Note: the PDK is modified. The flow below ran on IHP SG13G2 with a modified .lib file, in which the cells' delays, pin capacitances and power were randomly rescaled. The results are therefore not those of the original IHP SG13G2. The other PDK files (.lef, .gds, wire RC) are unchanged.

**config.mk**
```make
export PLATFORM = ihp-sg13g2
export DESIGN_NAME = mux_rr_arbiter_flat
export DESIGN_NICKNAME = d
export VERILOG_FILES = /design/src/rtl/mux_rr_arbiter_if.sv /design/src/rtl/mux_rr_arbiter.sv /design/src/flat_wrapper.sv
export SDC_FILE = /design/constraint.sdc
export NUM_CORES = 1
export LEC_CHECK = 0
export ABC_AREA = 1
export ABC_CLOCK_PERIOD_IN_PS = 4600
export BUFFER_PORTS_ARGS = -buffer_cell sg13g2_buf_2
export CAP_MARGIN = 30
export CORE_AREA = 22 22 85 88
export CTS_CLUSTER_DIAMETER = 120
export DETAILED_ROUTE_END_ITERATION = 10
export DIE_AREA = 0 0 107 110
export LIB_FILES = /design/modified/sg13g2_stdcell_typ_1p20V_25C.lib
export PLACE_DENSITY = 0.73
export SETUP_SLACK_MARGIN = 0.02
export SYNTH_ARGS = -nofsm -noshare
export SYNTH_HDL_FRONTEND = slang
export SYNTH_SLANG_ARGS = --single-unit
```
**constraint.sdc**
```tcl
create_clock -name Clk -period 4.6 [get_ports Clk]
set_input_delay 0.69 -clock Clk [delete_from_list [all_inputs] [get_ports Clk]]
set_output_delay 0.69 -clock Clk [all_outputs]
set_load 0.01 [all_outputs]
```
**src/rtl/mux_rr_arbiter_if.sv**
```systemverilog
// Requester/consumer bundle of the round-robin mux arbiter, plus read-only debug taps.
// Handshake: Valid is held while Ready is low, with Select/Grant frozen, and a transfer happens on a
// rising Clk edge where Valid && Ready. Valid may fall without a transfer if the granted requester drops Req.
interface mux_rr_arbiter_if #(
  parameter int SEL       = 2,
  parameter int MAX_BURST = 4
);
  localparam int N  = 1 << SEL;
  localparam int CW = $clog2(MAX_BURST + 1);

  logic [N-1:0]   Req;
  logic [N-1:0]   Last;
  logic           Ready;
  logic [SEL-1:0] Select;
  logic [N-1:0]   Grant;
  logic           Valid;

  // Debug view of internal state: 0 = IDLE, 1 = GRANT.
  logic           dbg_state;
  logic [SEL-1:0] dbg_ptr;
  logic [CW-1:0]  dbg_cnt;

  modport master (
    output Req, Last, Ready,
    input  Select, Grant, Valid, dbg_state, dbg_ptr, dbg_cnt
  );

  modport slave (
    input  Req, Last, Ready,
    output Select, Grant, Valid, dbg_state, dbg_ptr, dbg_cnt
  );
endinterface

```
**src/rtl/mux_rr_arbiter.sv**
```systemverilog
// Round-robin arbiter that owns the select of a shared 2**SEL-entry mux.
// A grant is held until Last, a MAX_BURST-transfer burst, or requester withdrawal, then re-arbitrated.
module mux_rr_arbiter #(
  parameter int SEL       = 2,
  parameter int MAX_BURST = 4
) (
  input  logic             Clk,
  input  logic             Rst_n,
  mux_rr_arbiter_if.slave  bus
);
  localparam int N  = 1 << SEL;
  localparam int CW = $clog2(MAX_BURST + 1);

  typedef enum logic {
    IDLE  = 1'b0,
    GRANT = 1'b1
  } state_e;

  state_e         state_q, state_d;
  logic [SEL-1:0] sel_q, sel_d;
  logic [N-1:0]   grant_q, grant_d;
  logic [SEL-1:0] ptr_q, ptr_d;
  logic [CW-1:0]  cnt_q, cnt_d;

  logic           valid;
  logic           xfer;
  logic           burst_end;
  logic           release_now;
  logic [SEL-1:0] arb_ptr;
  logic [SEL-1:0] idx;
  logic [SEL-1:0] pick_idx;
  logic           pick_found;

  assign valid       = (state_q == GRANT) && bus.Req[sel_q];
  assign xfer        = valid && bus.Ready;
  assign burst_end   = (cnt_q == CW'(MAX_BURST - 1));
  assign release_now = (state_q == GRANT) &&
                       (!bus.Req[sel_q] || (xfer && (bus.Last[sel_q] || burst_end)));

  // On release the search starts just past the outgoing owner, so it ends up lowest priority.
  assign arb_ptr = (state_q == GRANT) ? sel_q + SEL'(1) : ptr_q;

  always_comb begin
    pick_found = 1'b0;
    pick_idx   = '0;
    idx        = '0;
    for (int i = 0; i < N; i++) begin
      idx = arb_ptr + SEL'(i);
      if (!pick_found && bus.Req[idx]) begin
        pick_found = 1'b1;
        pick_idx   = idx;
      end
    end
  end

  always_comb begin
    state_d = state_q;
    sel_d   = sel_q;
    grant_d = grant_q;
    ptr_d   = ptr_q;
    cnt_d   = cnt_q;
    unique case (state_q)
      IDLE: begin
        grant_d = '0;
        if (pick_found) begin
          state_d = GRANT;
          sel_d   = pick_idx;
          grant_d = N'(1) << pick_idx;
          cnt_d   = '0;
        end
      end
      GRANT: begin
        if (release_now) begin
          ptr_d = sel_q + SEL'(1);
          cnt_d = '0;
          if (pick_found) begin
            sel_d   = pick_idx;
            grant_d = N'(1) << pick_idx;
          end else begin
            state_d = IDLE;
            grant_d = '0;
          end
        end else if (xfer) begin
          cnt_d = cnt_q + CW'(1);
        end
      end
      default: begin
        state_d = IDLE;
        grant_d = '0;
      end
    endcase
  end

  always_ff @(posedge Clk or negedge Rst_n) begin
    if (!Rst_n) begin
      state_q <= IDLE;
      sel_q   <= '0;
      grant_q <= '0;
      ptr_q   <= '0;
      cnt_q   <= '0;
    end else begin
      state_q <= state_d;
      sel_q   <= sel_d;
      grant_q <= grant_d;
      ptr_q   <= ptr_d;
      cnt_q   <= cnt_d;
    end
  end

  assign bus.Select    = sel_q;
  assign bus.Grant     = grant_q;
  assign bus.Valid     = valid;
  assign bus.dbg_state = state_q;
  assign bus.dbg_ptr   = ptr_q;
  assign bus.dbg_cnt   = cnt_q;
endmodule
```
**src/flat_wrapper.sv**
```systemverilog
// flat-port wrapper written by rule: the top's interface ports become plain ports
module mux_rr_arbiter_flat 
#(
  parameter int SEL       = 2,
  parameter int MAX_BURST = 4
)
  (Clk, Rst_n, bus_Req, bus_Last, bus_Ready, bus_Select, bus_Grant, bus_Valid, bus_dbg_state, bus_dbg_ptr, bus_dbg_cnt);
  mux_rr_arbiter_if #(.SEL(SEL), .MAX_BURST(MAX_BURST)) bus_i ();
  input  logic Clk;
  input  logic Rst_n;
  input wire logic [$bits(bus_i.Req)-1:0] bus_Req;
  input wire logic [$bits(bus_i.Last)-1:0] bus_Last;
  input wire logic [$bits(bus_i.Ready)-1:0] bus_Ready;
  output wire logic [$bits(bus_i.Select)-1:0] bus_Select;
  output wire logic [$bits(bus_i.Grant)-1:0] bus_Grant;
  output wire logic [$bits(bus_i.Valid)-1:0] bus_Valid;
  output wire logic [$bits(bus_i.dbg_state)-1:0] bus_dbg_state;
  output wire logic [$bits(bus_i.dbg_ptr)-1:0] bus_dbg_ptr;
  output wire logic [$bits(bus_i.dbg_cnt)-1:0] bus_dbg_cnt;
  assign bus_i.Req = bus_Req;
  assign bus_i.Last = bus_Last;
  assign bus_i.Ready = bus_Ready;
  assign bus_Select = bus_i.Select;
  assign bus_Grant = bus_i.Grant;
  assign bus_Valid = bus_i.Valid;
  assign bus_dbg_state = bus_i.dbg_state;
  assign bus_dbg_ptr = bus_i.dbg_ptr;
  assign bus_dbg_cnt = bus_i.dbg_cnt;
  mux_rr_arbiter #(.SEL(SEL), .MAX_BURST(MAX_BURST)) u_core (.Clk(Clk), .Rst_n(Rst_n), .bus(bus_i));
endmodule
```
**ihp-sg13g2_excerpts/config.mk**
```make
# Excerpt of ihp-sg13g2/config.mk
# A value set with ?= is a default, which the design's own settings replace.
export DONT_USE_CELLS += \
sg13g2_lgcp_1 \
sg13g2_sighold \
sg13g2_slgcp_1 \
sg13g2_dfrbp_2
export CORE_MARGIN ?= 17.5
export PLACE_DENSITY ?= 0.65
export MIN_ROUTING_LAYER    ?= Metal2
export MAX_ROUTING_LAYER    ?= Metal5
```
**ihp-sg13g2_excerpts/tech.lef**
```lef
# Excerpt of ihp-sg13g2/lef/sg13g2_tech.lef
LAYER Metal1
  TYPE ROUTING ;
  DIRECTION HORIZONTAL ;
  PITCH 0.42 ;
  WIDTH 0.16 ;
END Metal1
LAYER Metal2
  TYPE ROUTING ;
  DIRECTION VERTICAL ;
  PITCH 0.48 ;
  WIDTH 0.20 ;
END Metal2
LAYER Metal3
  TYPE ROUTING ;
  DIRECTION HORIZONTAL ;
  PITCH 0.42 ;
  WIDTH 0.20 ;
END Metal3
LAYER Metal4
  TYPE ROUTING ;
  DIRECTION VERTICAL ;
  PITCH 0.48 ;
  WIDTH 0.20 ;
END Metal4
LAYER Metal5
  TYPE ROUTING ;
  DIRECTION HORIZONTAL ;
  PITCH 0.42 ;
  WIDTH 0.20 ;
END Metal5
# Excerpt of ihp-sg13g2/lef/sg13g2_stdcell.lef
SITE CoreSite
  CLASS CORE ;
  SIZE 0.48 BY 3.78 ;
END CoreSite
```
**ihp-sg13g2_excerpts/setRC.tcl**
```tcl
# Excerpt of ihp-sg13g2/setRC.tcl
# Resistance in kohm and capacitance in pF, per um of wire. Final timing uses extracted values instead.
set_layer_rc -layer Metal2 -resistance 2.53519E-03 -capacitance 1.69121E-04
set_layer_rc -layer Metal3 -resistance 1.54329E-03 -capacitance 1.82832E-04
set_layer_rc -layer Metal4 -resistance 6.31424E-04 -capacitance 1.66454E-04
set_layer_rc -layer Metal5 -resistance 6.84051E-04 -capacitance 8.57431E-05
set_wire_rc -signal -resistance 2.07259E-03 -capacitance 1.73072E-04
set_wire_rc -clock -resistance 2.48603E-03 -capacitance 1.44812E-04
```
**ihp-sg13g2_excerpts/modified/cells.lib**
```liberty
/* modified .lib: these are not the original PDK's values */
/* Excerpt of the modified library that the flow read. Cells: for some kinds of gate, the type with
   the most total area after synthesis of run 1. It also covers part of the worst setup path after
   layout of run 1. Delay tables are given for some arcs of that path, cut to the rows and columns
   near its slews and loads. Further tables are examples, with their first few index points only.
   Other cells, attributes and tables are omitted. */
/* /design/modified/sg13g2_stdcell_typ_1p20V_25C.lib (modified) */
library (sg13g2_stdcell_typ_1p20V_25C) {
  delay_model : table_lookup;
  capacitive_load_unit (1,pf);
  leakage_power_unit : "1pW";
  time_unit : "1ns";
  voltage_unit : "1V";
  input_threshold_pct_fall : 50;
  input_threshold_pct_rise : 50;
  nom_voltage : 1.2;
  output_threshold_pct_fall : 50;
  output_threshold_pct_rise : 50;
  slew_lower_threshold_pct_fall : 20;
  slew_lower_threshold_pct_rise : 20;
  slew_upper_threshold_pct_fall : 80;
  slew_upper_threshold_pct_rise : 80;
  power_lut_template (POWER_7x7ds1) {
    variable_1 : input_transition_time;
    variable_2 : total_output_net_capacitance;
  }
  lu_table_template (TIMING_DELAY_7x7ds1) {
    variable_1 : input_net_transition;
    variable_2 : total_output_net_capacitance;
  }
  power_lut_template (passive_POWER_7x1ds1) {
    variable_1 : input_transition_time;
  }
  cell (sg13g2_a21oi_1) {
    area : 9.072;
    cell_leakage_power : 167.136;
    pin (Y) {
      direction : "output";
      function : "!((A1*A2)+B1)";
      max_capacitance : 0.3;
      timing () {
        related_pin : "A1";
        timing_sense : negative_unate;
        timing_type : combinational;
        cell_rise (TIMING_DELAY_7x7ds1) {
          index_1 ("0.0186, 0.0966, 0.174");
          index_2 ("0.001, 0.0234");
          values ( \
            "0.0816237, 0.310943", \
            "0.126407, 0.367422", \
            "0.150922, 0.414906" \
          );
        }
      }
    }
    pin (A1) {
      direction : "input";
      capacitance : 0.00325503;
    }
    pin (A2) {
      direction : "input";
      capacitance : 0.00329345;
    }
    pin (B1) {
      direction : "input";
      capacitance : 0.00310855;
    }
  }
  cell (sg13g2_and3_2) {
    area : 12.7008;
    cell_leakage_power : 322.884;
    pin (X) {
      direction : "output";
      function : "(A*B*C)";
      max_capacitance : 0.6;
      timing () {
        related_pin : "A";
        timing_sense : positive_unate;
        timing_type : combinational;
        cell_rise (TIMING_DELAY_7x7ds1) {
          index_1 ("0.0186, 0.0966, 0.174");
          index_2 ("0.001, 0.0468");
          values ( \
            "0.117662, 0.210671", \
            "0.15402, 0.24773", \
            "0.182856, 0.278207" \
          );
        }
      }
    }
    pin (A) {
      direction : "input";
      capacitance : 0.00209466;
    }
    pin (B) {
      direction : "input";
      capacitance : 0.00206965;
    }
    pin (C) {
      direction : "input";
      capacitance : 0.00207283;
    }
  }
  cell (sg13g2_buf_8) {
    area : 23.5872;
    cell_leakage_power : 1191.43;
    pin (X) {
      direction : "output";
      function : "A";
      max_capacitance : 2.4;
      timing () {
        related_pin : "A";
        timing_sense : positive_unate;
        timing_type : combinational;
        cell_rise (TIMING_DELAY_7x7ds1) {
          index_1 ("0.0186, 0.0966");
          index_2 ("0.001, 0.1872, 0.312");
          values ( \
            "0.0692793, 0.159602, 0.213997", \
            "0.116161, 0.207942, 0.262152" \
          );
        }
      }
    }
    pin (A) {
      direction : "input";
      capacitance : 0.00736657;
    }
  }
  cell (sg13g2_dfrbpq_1) {
    area : 48.9888;
    cell_leakage_power : 913.824;
    pin (Q) {
      direction : "output";
      function : "IQ";
      max_capacitance : 0.3;
      timing () {
        related_pin : "CLK";
        timing_sense : non_unate;
        timing_type : rising_edge;
        cell_fall (TIMING_DELAY_7x7ds1) {
          index_1 ("0.0186, 0.0966");
          index_2 ("0.0234, 0.039, 0.0648");
          values ( \
            "0.263489, 0.307101, 0.379082", \
            "0.311035, 0.35482, 0.426763" \
          );
        }
      }
    }
    pin (CLK) {
      direction : "input";
      capacitance : 0.00271429;
      internal_power () {
        rise_power (passive_POWER_7x1ds1) {
          index_1 ("0.0186, 0.0966, 0.174");
          values ( \
            "0.00574434, 0.00554346, 0.00555719" \
          );
        }
      }
    }
    pin (D) {
      direction : "input";
      capacitance : 0.00139123;
    }
    pin (RESET_B) {
      direction : "input";
      capacitance : 0.00498493;
    }
    ff (IQ,IQN) {
      clear : "RESET_B'";
      clocked_on : "CLK";
      next_state : "D";
    }
  }
  cell (sg13g2_inv_1) {
    area : 5.4432;
    cell_leakage_power : 54.8128;
    pin (Y) {
      direction : "output";
      function : "!(A)";
      max_capacitance : 0.3;
      timing () {
        related_pin : "A";
        timing_sense : negative_unate;
        timing_type : combinational;
        cell_rise (TIMING_DELAY_7x7ds1) {
          index_1 ("0.0186, 0.0966, 0.174");
          index_2 ("0.001, 0.0234, 0.039");
          values ( \
            "0.0273511, 0.112913, 0.170422", \
            "0.0529784, 0.169414, 0.229215", \
            "0.0657809, 0.21417, 0.280945" \
          );
        }
      }
    }
    pin (A) {
      direction : "input";
      capacitance : 0.00321154;
    }
  }
  cell (sg13g2_nand2_1) {
    area : 7.2576;
    cell_leakage_power : 140.555;
    pin (Y) {
      direction : "output";
      function : "!(A*B)";
      max_capacitance : 0.3;
      internal_power () {
        related_pin : "B";
        rise_power (POWER_7x7ds1) {
          index_1 ("0.0186, 0.0966, 0.174");
          index_2 ("0.001, 0.0234, 0.039");
          values ( \
            "0.000997438, 0.00107288, 0.00106026", \
            "0.000919433, 0.00100327, 0.00100593", \
            "0.000978921, 0.00097174, 0.000990714" \
          );
        }
      }
    }
    pin (A) {
      direction : "input";
      capacitance : 0.00320338;
    }
    pin (B) {
      direction : "input";
      capacitance : 0.00330571;
    }
  }
  cell (sg13g2_nand2_2) {
    area : 10.8864;
    pin (Y) {
      direction : "output";
      function : "!(A*B)";
      max_capacitance : 0.6;
      timing () {
        related_pin : "A";
        timing_sense : negative_unate;
        timing_type : combinational;
        cell_rise (TIMING_DELAY_7x7ds1) {
          index_1 ("0.3294, 0.6408, 1.263");
          index_2 ("0.001, 0.0468");
          values ( \
            "0.0838779, 0.307949", \
            "0.100161, 0.416048", \
            "0.113151, 0.553966" \
          );
        }
      }
    }
    pin (A) {
      direction : "input";
      capacitance : 0.0062067;
    }
    pin (B) {
      direction : "input";
      capacitance : 0.00634157;
    }
  }
  cell (sg13g2_nand4_1) {
    area : 10.8864;
    pin (Y) {
      direction : "output";
      function : "!(A*B*C*D)";
      max_capacitance : 0.3;
      timing () {
        related_pin : "D";
        timing_sense : negative_unate;
        timing_type : combinational;
        cell_fall (TIMING_DELAY_7x7ds1) {
          index_1 ("0.0966, 0.174, 0.3294");
          index_2 ("0.001, 0.0234");
          values ( \
            "0.155575, 0.414679", \
            "0.180895, 0.448213", \
            "0.218061, 0.506241" \
          );
        }
      }
    }
    pin (A) {
      direction : "input";
      capacitance : 0.00318684;
    }
    pin (B) {
      direction : "input";
      capacitance : 0.00334148;
    }
    pin (C) {
      direction : "input";
      capacitance : 0.00336227;
    }
    pin (D) {
      direction : "input";
      capacitance : 0.00332927;
    }
  }
  cell (sg13g2_nor2_1) {
    area : 7.2576;
    cell_leakage_power : 67.9973;
    pin (Y) {
      direction : "output";
      function : "!(A+B)";
      max_capacitance : 0.3;
    }
    pin (A) {
      direction : "input";
      capacitance : 0.0026758;
    }
    pin (B) {
      direction : "input";
      capacitance : 0.00256877;
    }
  }
  cell (sg13g2_nor2_2) {
    area : 10.8864;
    pin (Y) {
      direction : "output";
      function : "!(A+B)";
      max_capacitance : 0.3;
      timing () {
        related_pin : "B";
        timing_sense : negative_unate;
        timing_type : combinational;
        cell_rise (TIMING_DELAY_7x7ds1) {
          index_1 ("0.0186, 0.0966");
          index_2 ("0.001, 0.0234, 0.039");
          values ( \
            "0.0481444, 0.153942, 0.224711", \
            "0.0799566, 0.206525, 0.278884" \
          );
        }
      }
    }
    pin (A) {
      direction : "input";
      capacitance : 0.00510692;
    }
    pin (B) {
      direction : "input";
      capacitance : 0.0049318;
    }
  }
  cell (sg13g2_o21ai_1) {
    area : 9.072;
    cell_leakage_power : 229.218;
    pin (Y) {
      direction : "output";
      function : "!((A1+A2)*B1)";
      max_capacitance : 0.3;
      timing () {
        related_pin : "A1";
        timing_sense : negative_unate;
        timing_type : combinational;
        cell_rise (TIMING_DELAY_7x7ds1) {
          index_1 ("0.0966, 0.174");
          index_2 ("0.0234, 0.039, 0.0648, 0.108");
          values ( \
            "0.358445, 0.509141, 0.757338, 1.17247", \
            "0.397271, 0.548519, 0.79701, 1.21213" \
          );
        }
      }
      internal_power () {
        related_pin : "B1";
        rise_power (POWER_7x7ds1) {
          index_1 ("0.0186, 0.0966, 0.174");
          index_2 ("0.001, 0.0234, 0.039");
          values ( \
            "0.00144996, 0.00188966, 0.00188313", \
            "0.00131865, 0.00168758, 0.00172094", \
            "0.0014456, 0.00156373, 0.00168047" \
          );
        }
      }
    }
    pin (A1) {
      direction : "input";
      capacitance : 0.00286582;
    }
    pin (A2) {
      direction : "input";
      capacitance : 0.00283951;
    }
    pin (B1) {
      direction : "input";
      capacitance : 0.00272819;
    }
  }
  cell (sg13g2_xnor2_1) {
    area : 14.5152;
    cell_leakage_power : 231.773;
    pin (Y) {
      direction : "output";
      function : "!(A^B)";
      max_capacitance : 0.3;
      timing () {
        related_pin : "A";
        timing_sense : non_unate;
        timing_type : combinational;
        cell_rise (TIMING_DELAY_7x7ds1) {
          index_1 ("0.0186, 0.0966, 0.174");
          index_2 ("0.001, 0.0234");
          values ( \
            "0.0788743, 0.270302", \
            "0.11881, 0.316945", \
            "0.143618, 0.357232" \
          );
        }
      }
    }
    pin (A) {
      direction : "input";
      capacitance : 0.00528448;
    }
    pin (B) {
      direction : "input";
      capacitance : 0.00478301;
    }
  }
}
```
The following results are with the modified .lib, not the original.
* Cells and area after synthesis of run 1, for the excerpt's cell types
Cells by type:
- dfrbpq_1 | count 12, total area 587.9 um2
- nand2_1 | count 42, total area 304.8 um2
- nand2_2 | count 12, total area 130.6 um2
- o21ai_1 | count 12, total area 108.9 um2
- inv_1 | count 10, total area 54.4 um2
- buf_8 | count 2, total area 47.2 um2
- a21oi_1 | count 5, total area 45.4 um2
- nor2_1 | count 5, total area 36.3 um2
- and3_2 | count 2, total area 25.4 um2
- xnor2_1 | count 1, total area 14.5 um2
- nand4_1 | count 1, total area 10.9 um2
- nor2_2 | count 1, total area 10.9 um2
- other types (12) | count 31, total area 326.6 um2
- total | count 136, total area 1703.7 um2

* Cell delays on the worst setup path of the routed design of run 1
Loads are pin plus wire capacitance. Wire resistance can move a delay away from a plain table lookup.
Launch: path type register to register, clock arrival at the launching flip-flop 0.2132 ns
Arcs:
- dfrbpq_1 | timing arc CLK -> Q, transitions rise -> fall, wire delay to the input 0.0000 ns, input slew 0.0841 ns, output load 0.0318 pF, arc delay 0.3268 ns, arrival at the output 0.5400 ns
- o21ai_1 | timing arc A1 -> Y, transitions fall -> rise, wire delay to the input 0.0003 ns, input slew 0.1297 ns, output load 0.0472 pF, arc delay 0.6039 ns, arrival at the output 1.1442 ns
- nand3_1 | timing arc B -> Y, transitions rise -> fall, wire delay to the input 0.0008 ns, input slew 0.6749 ns, output load 0.0073 pF, arc delay 0.3207 ns, arrival at the output 1.4657 ns
- nand2_1 | timing arc A -> Y, transitions fall -> rise, wire delay to the input 0.0000 ns, input slew 0.2386 ns, output load 0.0041 pF, arc delay 0.1100 ns, arrival at the output 1.5758 ns
- nor2b_1 | timing arc A -> Y, transitions rise -> fall, wire delay to the input 0.0000 ns, input slew 0.0910 ns, output load 0.0090 pF, arc delay 0.1056 ns, arrival at the output 1.6814 ns
- nor2_2 | timing arc B -> Y, transitions fall -> rise, wire delay to the input 0.0001 ns, input slew 0.0728 ns, output load 0.0125 pF, arc delay 0.1320 ns, arrival at the output 1.8135 ns
- nand4_1 | timing arc D -> Y, transitions rise -> fall, wire delay to the input 0.0001 ns, input slew 0.1154 ns, output load 0.0211 pF, arc delay 0.3959 ns, arrival at the output 2.2096 ns
- nand2_2 | timing arc A -> Y, transitions fall -> rise, wire delay to the input 0.0004 ns, input slew 0.3786 ns, output load 0.0137 pF, arc delay 0.1524 ns, arrival at the output 2.3623 ns
- nand2_1 | timing arc A -> Y, transitions rise -> fall, wire delay to the input 0.0000 ns, input slew 0.1318 ns, output load 0.0047 pF, arc delay 0.1133 ns, arrival at the output 2.4756 ns
- nand2_1 | timing arc A -> Y, transitions fall -> rise, wire delay to the input 0.0000 ns, input slew 0.0816 ns, output load 0.0018 pF, arc delay 0.0609 ns, arrival at the output 2.5365 ns
At the end point: data arrival time 2.5366 ns, required time 4.6571 ns, slack 2.1206 ns

The following results are with the modified .lib, not the original.
==> results.yml, run 1 <==
min_path:
  hold-path-endpoint: "u_core.bus.Grant[1]"
  min_from: "u_core.bus.Grant[1]"
  worstHoldPathType: "flip-flop to flip-flop"
  holdPathStages: 2
route:
  drt-vias-per-instance: 5.72
  drtIter0Drc: 79
  ant_nets: 0
  vias: 921
  dr.pass1.iters: 4
  wirelength_um: 3420
  drcViolationCount: 0
  routedWlPerCell_um: 21.2
floorplanning:
  floorplan.core_area_mm2: 0.00404
  io_pins: 24
  std_cell_rows: 17
  start_util: 0.422
  die_y_um: 110
  nWellTaps: 0
  die_x_um: 107
  fp.dieArea_mm2: 0.0118
setup_path:
  r2r-start: "u_core.bus.dbg_state"
  worstSetupStartpointType: "flip-flop"
  critPathMaxFanout: 8
  rr_worst_depth: 9
  r2r_end: "u_core.bus.dbg_cnt[0]"
  worstPathCellList: "o21ai_1, nand3_1, nand2_1, nor2b_1, nor2_2, nand4_1, nand2_2, nand2_1, nand2_1"
  crit_type: "flip-flop to flip-flop"
  path_common_cell: "nand2_1"
  end_kind: "flip-flop"
  slowest_stage: "o21ai_1"
  crit_arrival_ns: 2.54
  slowest_delay_ns: 0.60
  reg2reg_slack_ns: 2.12
  worstPathRequired_ns: 4.66
synth:
  synth_nets: 147
  synth_area_leaders: "dfrbpq_1 35%, nand2_1 18%, nand2_2 7.7%"
  yosysTopAreaCell: "dfrbpq_1"
  synth.most_common_cell: "nand2_1"
  syn_area_mm2: 0.00170
  seq_area_frac_synth: 0.345
  yosys_warnings: 1
  synth_seq_cells: 12
  syn_avg_cell_area_um2: 12.5
  netlist-cell-type-count: 24
  ys_top_cells_by_count: "42 x nand2_1, 13 x nand3_1, 12 x dfrbpq_1, 12 x nand2_2, 12 x o21ai_1"
  synth-main-ff-cell: "dfrbpq_1"
  synth_cells: 136
  yosysTopAreaCellShare: 0.345
global_route:
  track_usage: 0.0430
  grt_overflow: 0
  antenna_found_initial: 0
  grt_pass1_vias: 896
  grt_pass1_wl_um: 5640
  grt_max_degree: 9
sta:
  fin_crit_ns: 2.48
  drv_fanout: 0
  report.final.slew_viol_count: 0
  finalSetupViolations: 0
  max_clock_freq_mhz: 403
  clock_skew_ns: 0.00695
  rsz0062_at_grt: "no"
  slew_headroom: 0.731
  hold_violations: 0
  tns_ns: 0
  min_period_over_period: 0.539
  tightestPinTransition_ns: 0.675
cts:
  cts_made_buffers: 3
  cts.repair.resized: 0
  root_buffer: "buf_2"
  cts.hold.buffers_added: 0
  clk_latency_ns: 0.21
  tritoncts: "built"
  cts_setup_buffers: 0
  numClockSinks: 12
  h-tree-depth: 1
  clk_pin_slew_ns: 0.08
  clock_tree.buffer_depth: 2
layout:
  regArea_um2: 588
  finalNetCount: 174
  drive_gt1_frac: 0.273
  num_antenna_cells: 0
  fill_cells: 260
  area_growth_pct: 9.16
  multi_input_area_um2: 942
place:
  port_buffers: 23
  dpl.hpwl_um: 2900
  place.gp.congestion: 0.483
flow_run:
  cap_violations: 0
status:
  status: "complete, no violations"
## state kept, by name, indices dropped and copies added, names as in the netlist
name,count
u_core.bus.dbg_ptr,2
u_core.bus.dbg_cnt,3
u_core.bus.dbg_state,1
u_core.bus.Grant,4
u_core.bus.Select,2
## logic make-up after synthesis
family          share of synthesized area
compound gates                     0.0969
xor+xnor                           0.0170
buf+inv                             0.102
flops                               0.345
simple gates                        0.439
## cell usage in the layout, fill, tap and decap left out
| cell type | synthesis | final |
|---|---|---|
| nand2_1 | 42 | 42 |
| buf_2 | 1 | 26 |
| nand3_1 | 13 | 13 |
| nand2_2 | 12 | 12 |
| o21ai_1 | 12 | 12 |
| dfrbpq_1 | 12 | 12 |
| inv_1 | 10 | 10 |
| nand2b_1 | 7 | 7 |
| a21oi_1 | 5 | 5 |
| nor2_1 | 5 | 5 |
| buf_1 | 0 | 3 |
| and3_2 | 2 | 2 |
| and2_1 | 2 | 2 |
| a22oi_1 | 1 | 1 |
| xor2_1 | 1 | 1 |
| xnor2_1 | 1 | 1 |
| inv_4 | 1 | 1 |
| inv_2 | 1 | 1 |
| and2_2 | 1 | 1 |
| nor2b_1 | 1 | 1 |
| nor2_2 | 1 | 1 |
| nand4_1 | 1 | 1 |
| nor3_1 | 1 | 1 |
## worst max-delay path: cells and delay by family (launching register included)
family | cells | cell delay [ns]
and+or+nand+nor | 8 | 1.39
AOI/OAI and AO/OA | 1 | 0.60
DFF | 1 | 0.33
## routing by layer
layer,vias to the layer above,track usage,wire length (um)
Metal3,21,0.0580,1390
Metal5,-,0,0
Metal4,0,0,127
Metal2,408,0.121,1900
Metal1,492,-,-
## cell type report
| class | instances | area share |
|---|---|---|
| multi-input cells | 108 | 0.506 |
| flip-flops and latches | 12 | 0.316 |
| clock buffers | 3 | 0.0146 |
| inverters | 12 | 0.0390 |
| repair buffers | 26 | 0.124 |
## metrics by stage
step / instances / setup slack (ns) / cell area (um^2) / hold WS (ns) / utilization
after CTS: 161 / 2.14 / 1860 / 0.418 / 0.460
after global placement: 158 / 2.28 / 1830 / 0.386 / 0.454
after detailed placement: 158 / 2.20 / 1830 / 0.391 / 0.454
after global routing: 161 / 1.81 / 1860 / 0.445 / 0.460
final: 161 / 2.12 / 1860 / 0.414 / 0.460
after floorplan: 136 / 2.48 / 1700 / 0.400 / -
## worst max path at each step
stage | start | end | slack (ns) | cells after the start
2_1_floorplan | bus_Req[2] | u_core.bus.dbg_cnt[1] | 2.48 | 8
3_3_place_gp | bus_Req[2] | u_core.bus.dbg_cnt[1] | 2.28 | 9
3_5_place_dp | u_core.bus.dbg_state | u_core.bus.dbg_cnt[0] | 2.20 | 9
4_1_cts | u_core.bus.dbg_state | u_core.bus.dbg_cnt[0] | 2.14 | 9
5_1_grt | u_core.bus.dbg_state | u_core.bus.dbg_cnt[1] | 1.81 | 9
6_report | u_core.bus.dbg_state | u_core.bus.dbg_cnt[0] | 2.12 | 9
Power of run 1 is left out: the tool's default activity adds up to more than one toggle a clock period on the data nets, which glitch-free logic cannot reach.
==> inputs of run 2 (changes only) <==
--- a/config.mk
+++ b/config.mk
@@ -6,7 +6,7 @@
 export NUM_CORES = 1
 export LEC_CHECK = 0
 export ABC_AREA = 1
-export ABC_CLOCK_PERIOD_IN_PS = 4600
+export ABC_CLOCK_PERIOD_IN_PS = 2300
 export BUFFER_PORTS_ARGS = -buffer_cell sg13g2_buf_2
 export CAP_MARGIN = 30
 export CORE_AREA = 22 22 85 88
==> constraint.sdc (replaced) <==
create_clock -name Clk -period 2.3 [get_ports Clk]
set_input_delay 0.345 -clock Clk [delete_from_list [all_inputs] [get_ports Clk]]
set_output_delay 0.345 -clock Clk [all_outputs]
set_load 0.01 [all_outputs]
The following results are with the modified .lib, not the original.
==> results.yml, run 2 (synthesis results as in run 1) <==
status:
  status: "complete, no violations"
setup_path:
  end_kind: "flip-flop"
  crit_type: "flip-flop to flip-flop"
  worstSetupStartpointType: "flip-flop"
  crit_arrival_ns: 2.16
  critPathMaxFanout: 5
  rr_worst_depth: 12
  worstPathRequired_ns: 2.35
sta:
  fin_crit_ns: 2.11
  report.final.slew_viol_count: 0
  max_clock_freq_mhz: 474
  hold_violations: 0
  tightestPinTransition_ns: 0.350
  finalSetupViolations: 0
  drv_fanout: 0
  slew_headroom: 0.860
  min_period_over_period: 0.917
  setup_slack_ns: 0.192
  tns_ns: 0
  clock_skew_ns: 0.00660
  rsz0062_at_grt: "no"
place:
  place.gp.congestion: 0.489
  pre_cts_ws_ns: 0.0973
  dpl.hpwl_um: 2740
  port_buffers: 23
route:
  drcViolationCount: 0
  wirelength_um: 3270
  drtIter0Drc: 53
  ant_nets: 0
  routedWlPerCell_um: 19.3
  drt-vias-per-instance: 5.28
  dr.pass1.iters: 4
  vias: 892
cts:
  clk_latency_ns: 0.21
  tritoncts: "built"
  clock_tree.buffer_depth: 2
  h-tree-depth: 1
  numClockSinks: 12
  root_buffer: "buf_2"
  clk_pin_slew_ns: 0.08
  cts_made_buffers: 3
layout:
  final_util: 0.476
  final_common_cell: "nand2_1"
  mostFrequentLayoutCells: "42 x nand2_1, 28 x buf_2, 13 x nand3_1"
  largest_reg_flops: 4
  drive_gt1_frac: 0.284
  fill_cells: 255
  area_growth_pct: 13.0
  num_antenna_cells: 0
  finalNetCount: 182
global_route:
  grt_pass1_vias: 884
  grt_max_degree: 9
  antenna_found_initial: 0
  grt_overflow: 0
  track_usage: 0.0388
  grt_pass1_wl_um: 5110
flow_run:
  cap_violations: 0
floorplanning:
  floorplan.core_area_mm2: 0.00404
  nWellTaps: 0
  fp.dieArea_mm2: 0.0118
  io_pins: 24
  start_util: 0.422
  die_y_um: 110
  std_cell_rows: 17
  die_x_um: 107
min_path:
  worstHoldPathType: "flip-flop to flip-flop"
  holdPathStages: 2
[run 2: cell count changes in the layout (fill, tap and decap cells not counted)]
cell,previous run,this run
buf_1,3,9
buf_2,26,28
dfrbpq_1,12,10
dfrbpq_2,0,2
[run 2: per-stage QoR]
step | hold slack (ns) | cells | area [um^2]
2_1_floorplan | 0.400 | 136 | 1700
3_3_place_gp | 0.382 | 160 | 1850
3_5_place_dp | 0.388 | 160 | 1850
4_1_cts | 0.417 | 163 | 1880
5_1_grt | 0.426 | 169 | 1930
6_report | 0.407 | 169 | 1930
[run 2: final timing paths]
check                                          start                    end  slack (ns)
worst min-delay path             u_core.bus.Grant[3]    u_core.bus.Grant[3]        0.41
max in group asynchronous                      Rst_n  u_core.bus.dbg_ptr[1]        1.57
worst min register to register   u_core.bus.Grant[3]    u_core.bus.Grant[3]        0.41
worst max register to register  u_core.bus.dbg_state  u_core.bus.dbg_cnt[0]        0.19
min in group asynchronous                      Rst_n    u_core.bus.Grant[2]        0.43
worst max-delay path            u_core.bus.dbg_state  u_core.bus.dbg_cnt[0]        0.19
[run 2: routing by layer]
metal	global-route usage	routed length (um)
Metal5	0	0
Metal4	0.00245	54
Metal3	0.0564	1350
Metal2	0.102	1860
[run 2: repair_timing]
item / 4_1_cts / 5_1_grt
endpoints found under the setup margin: 0 / 9
resized for setup: 0 / 3
setup buffers: 0 / 6
hold buffers: 0 / 0
[run 2: worst max-delay path: stages, from the launching register on]
cell      delay (ns)
dfrbpq_2        0.30
nand2_2         0.11
o21ai_1         0.12
buf_2           0.20
inv_4           0.06
nand2_1         0.06
nand2_1         0.10
nor2b_1         0.15
nor2_2          0.14
nand4_1         0.38
nand2_2         0.15
nand2_1         0.10
nand2_1         0.07
[run 2: cell type report]
type / count / area [um^2] / area share
flip-flops and latches: 12 / 591 / 0.307
repair buffers: 34 / 292 / 0.152
clock buffers: 3 / 27.2 / 0.0141
inverters: 12 / 72.6 / 0.0377
multi-input cells: 108 / 942 / 0.489
Power of run 2 is left out for the same reason.
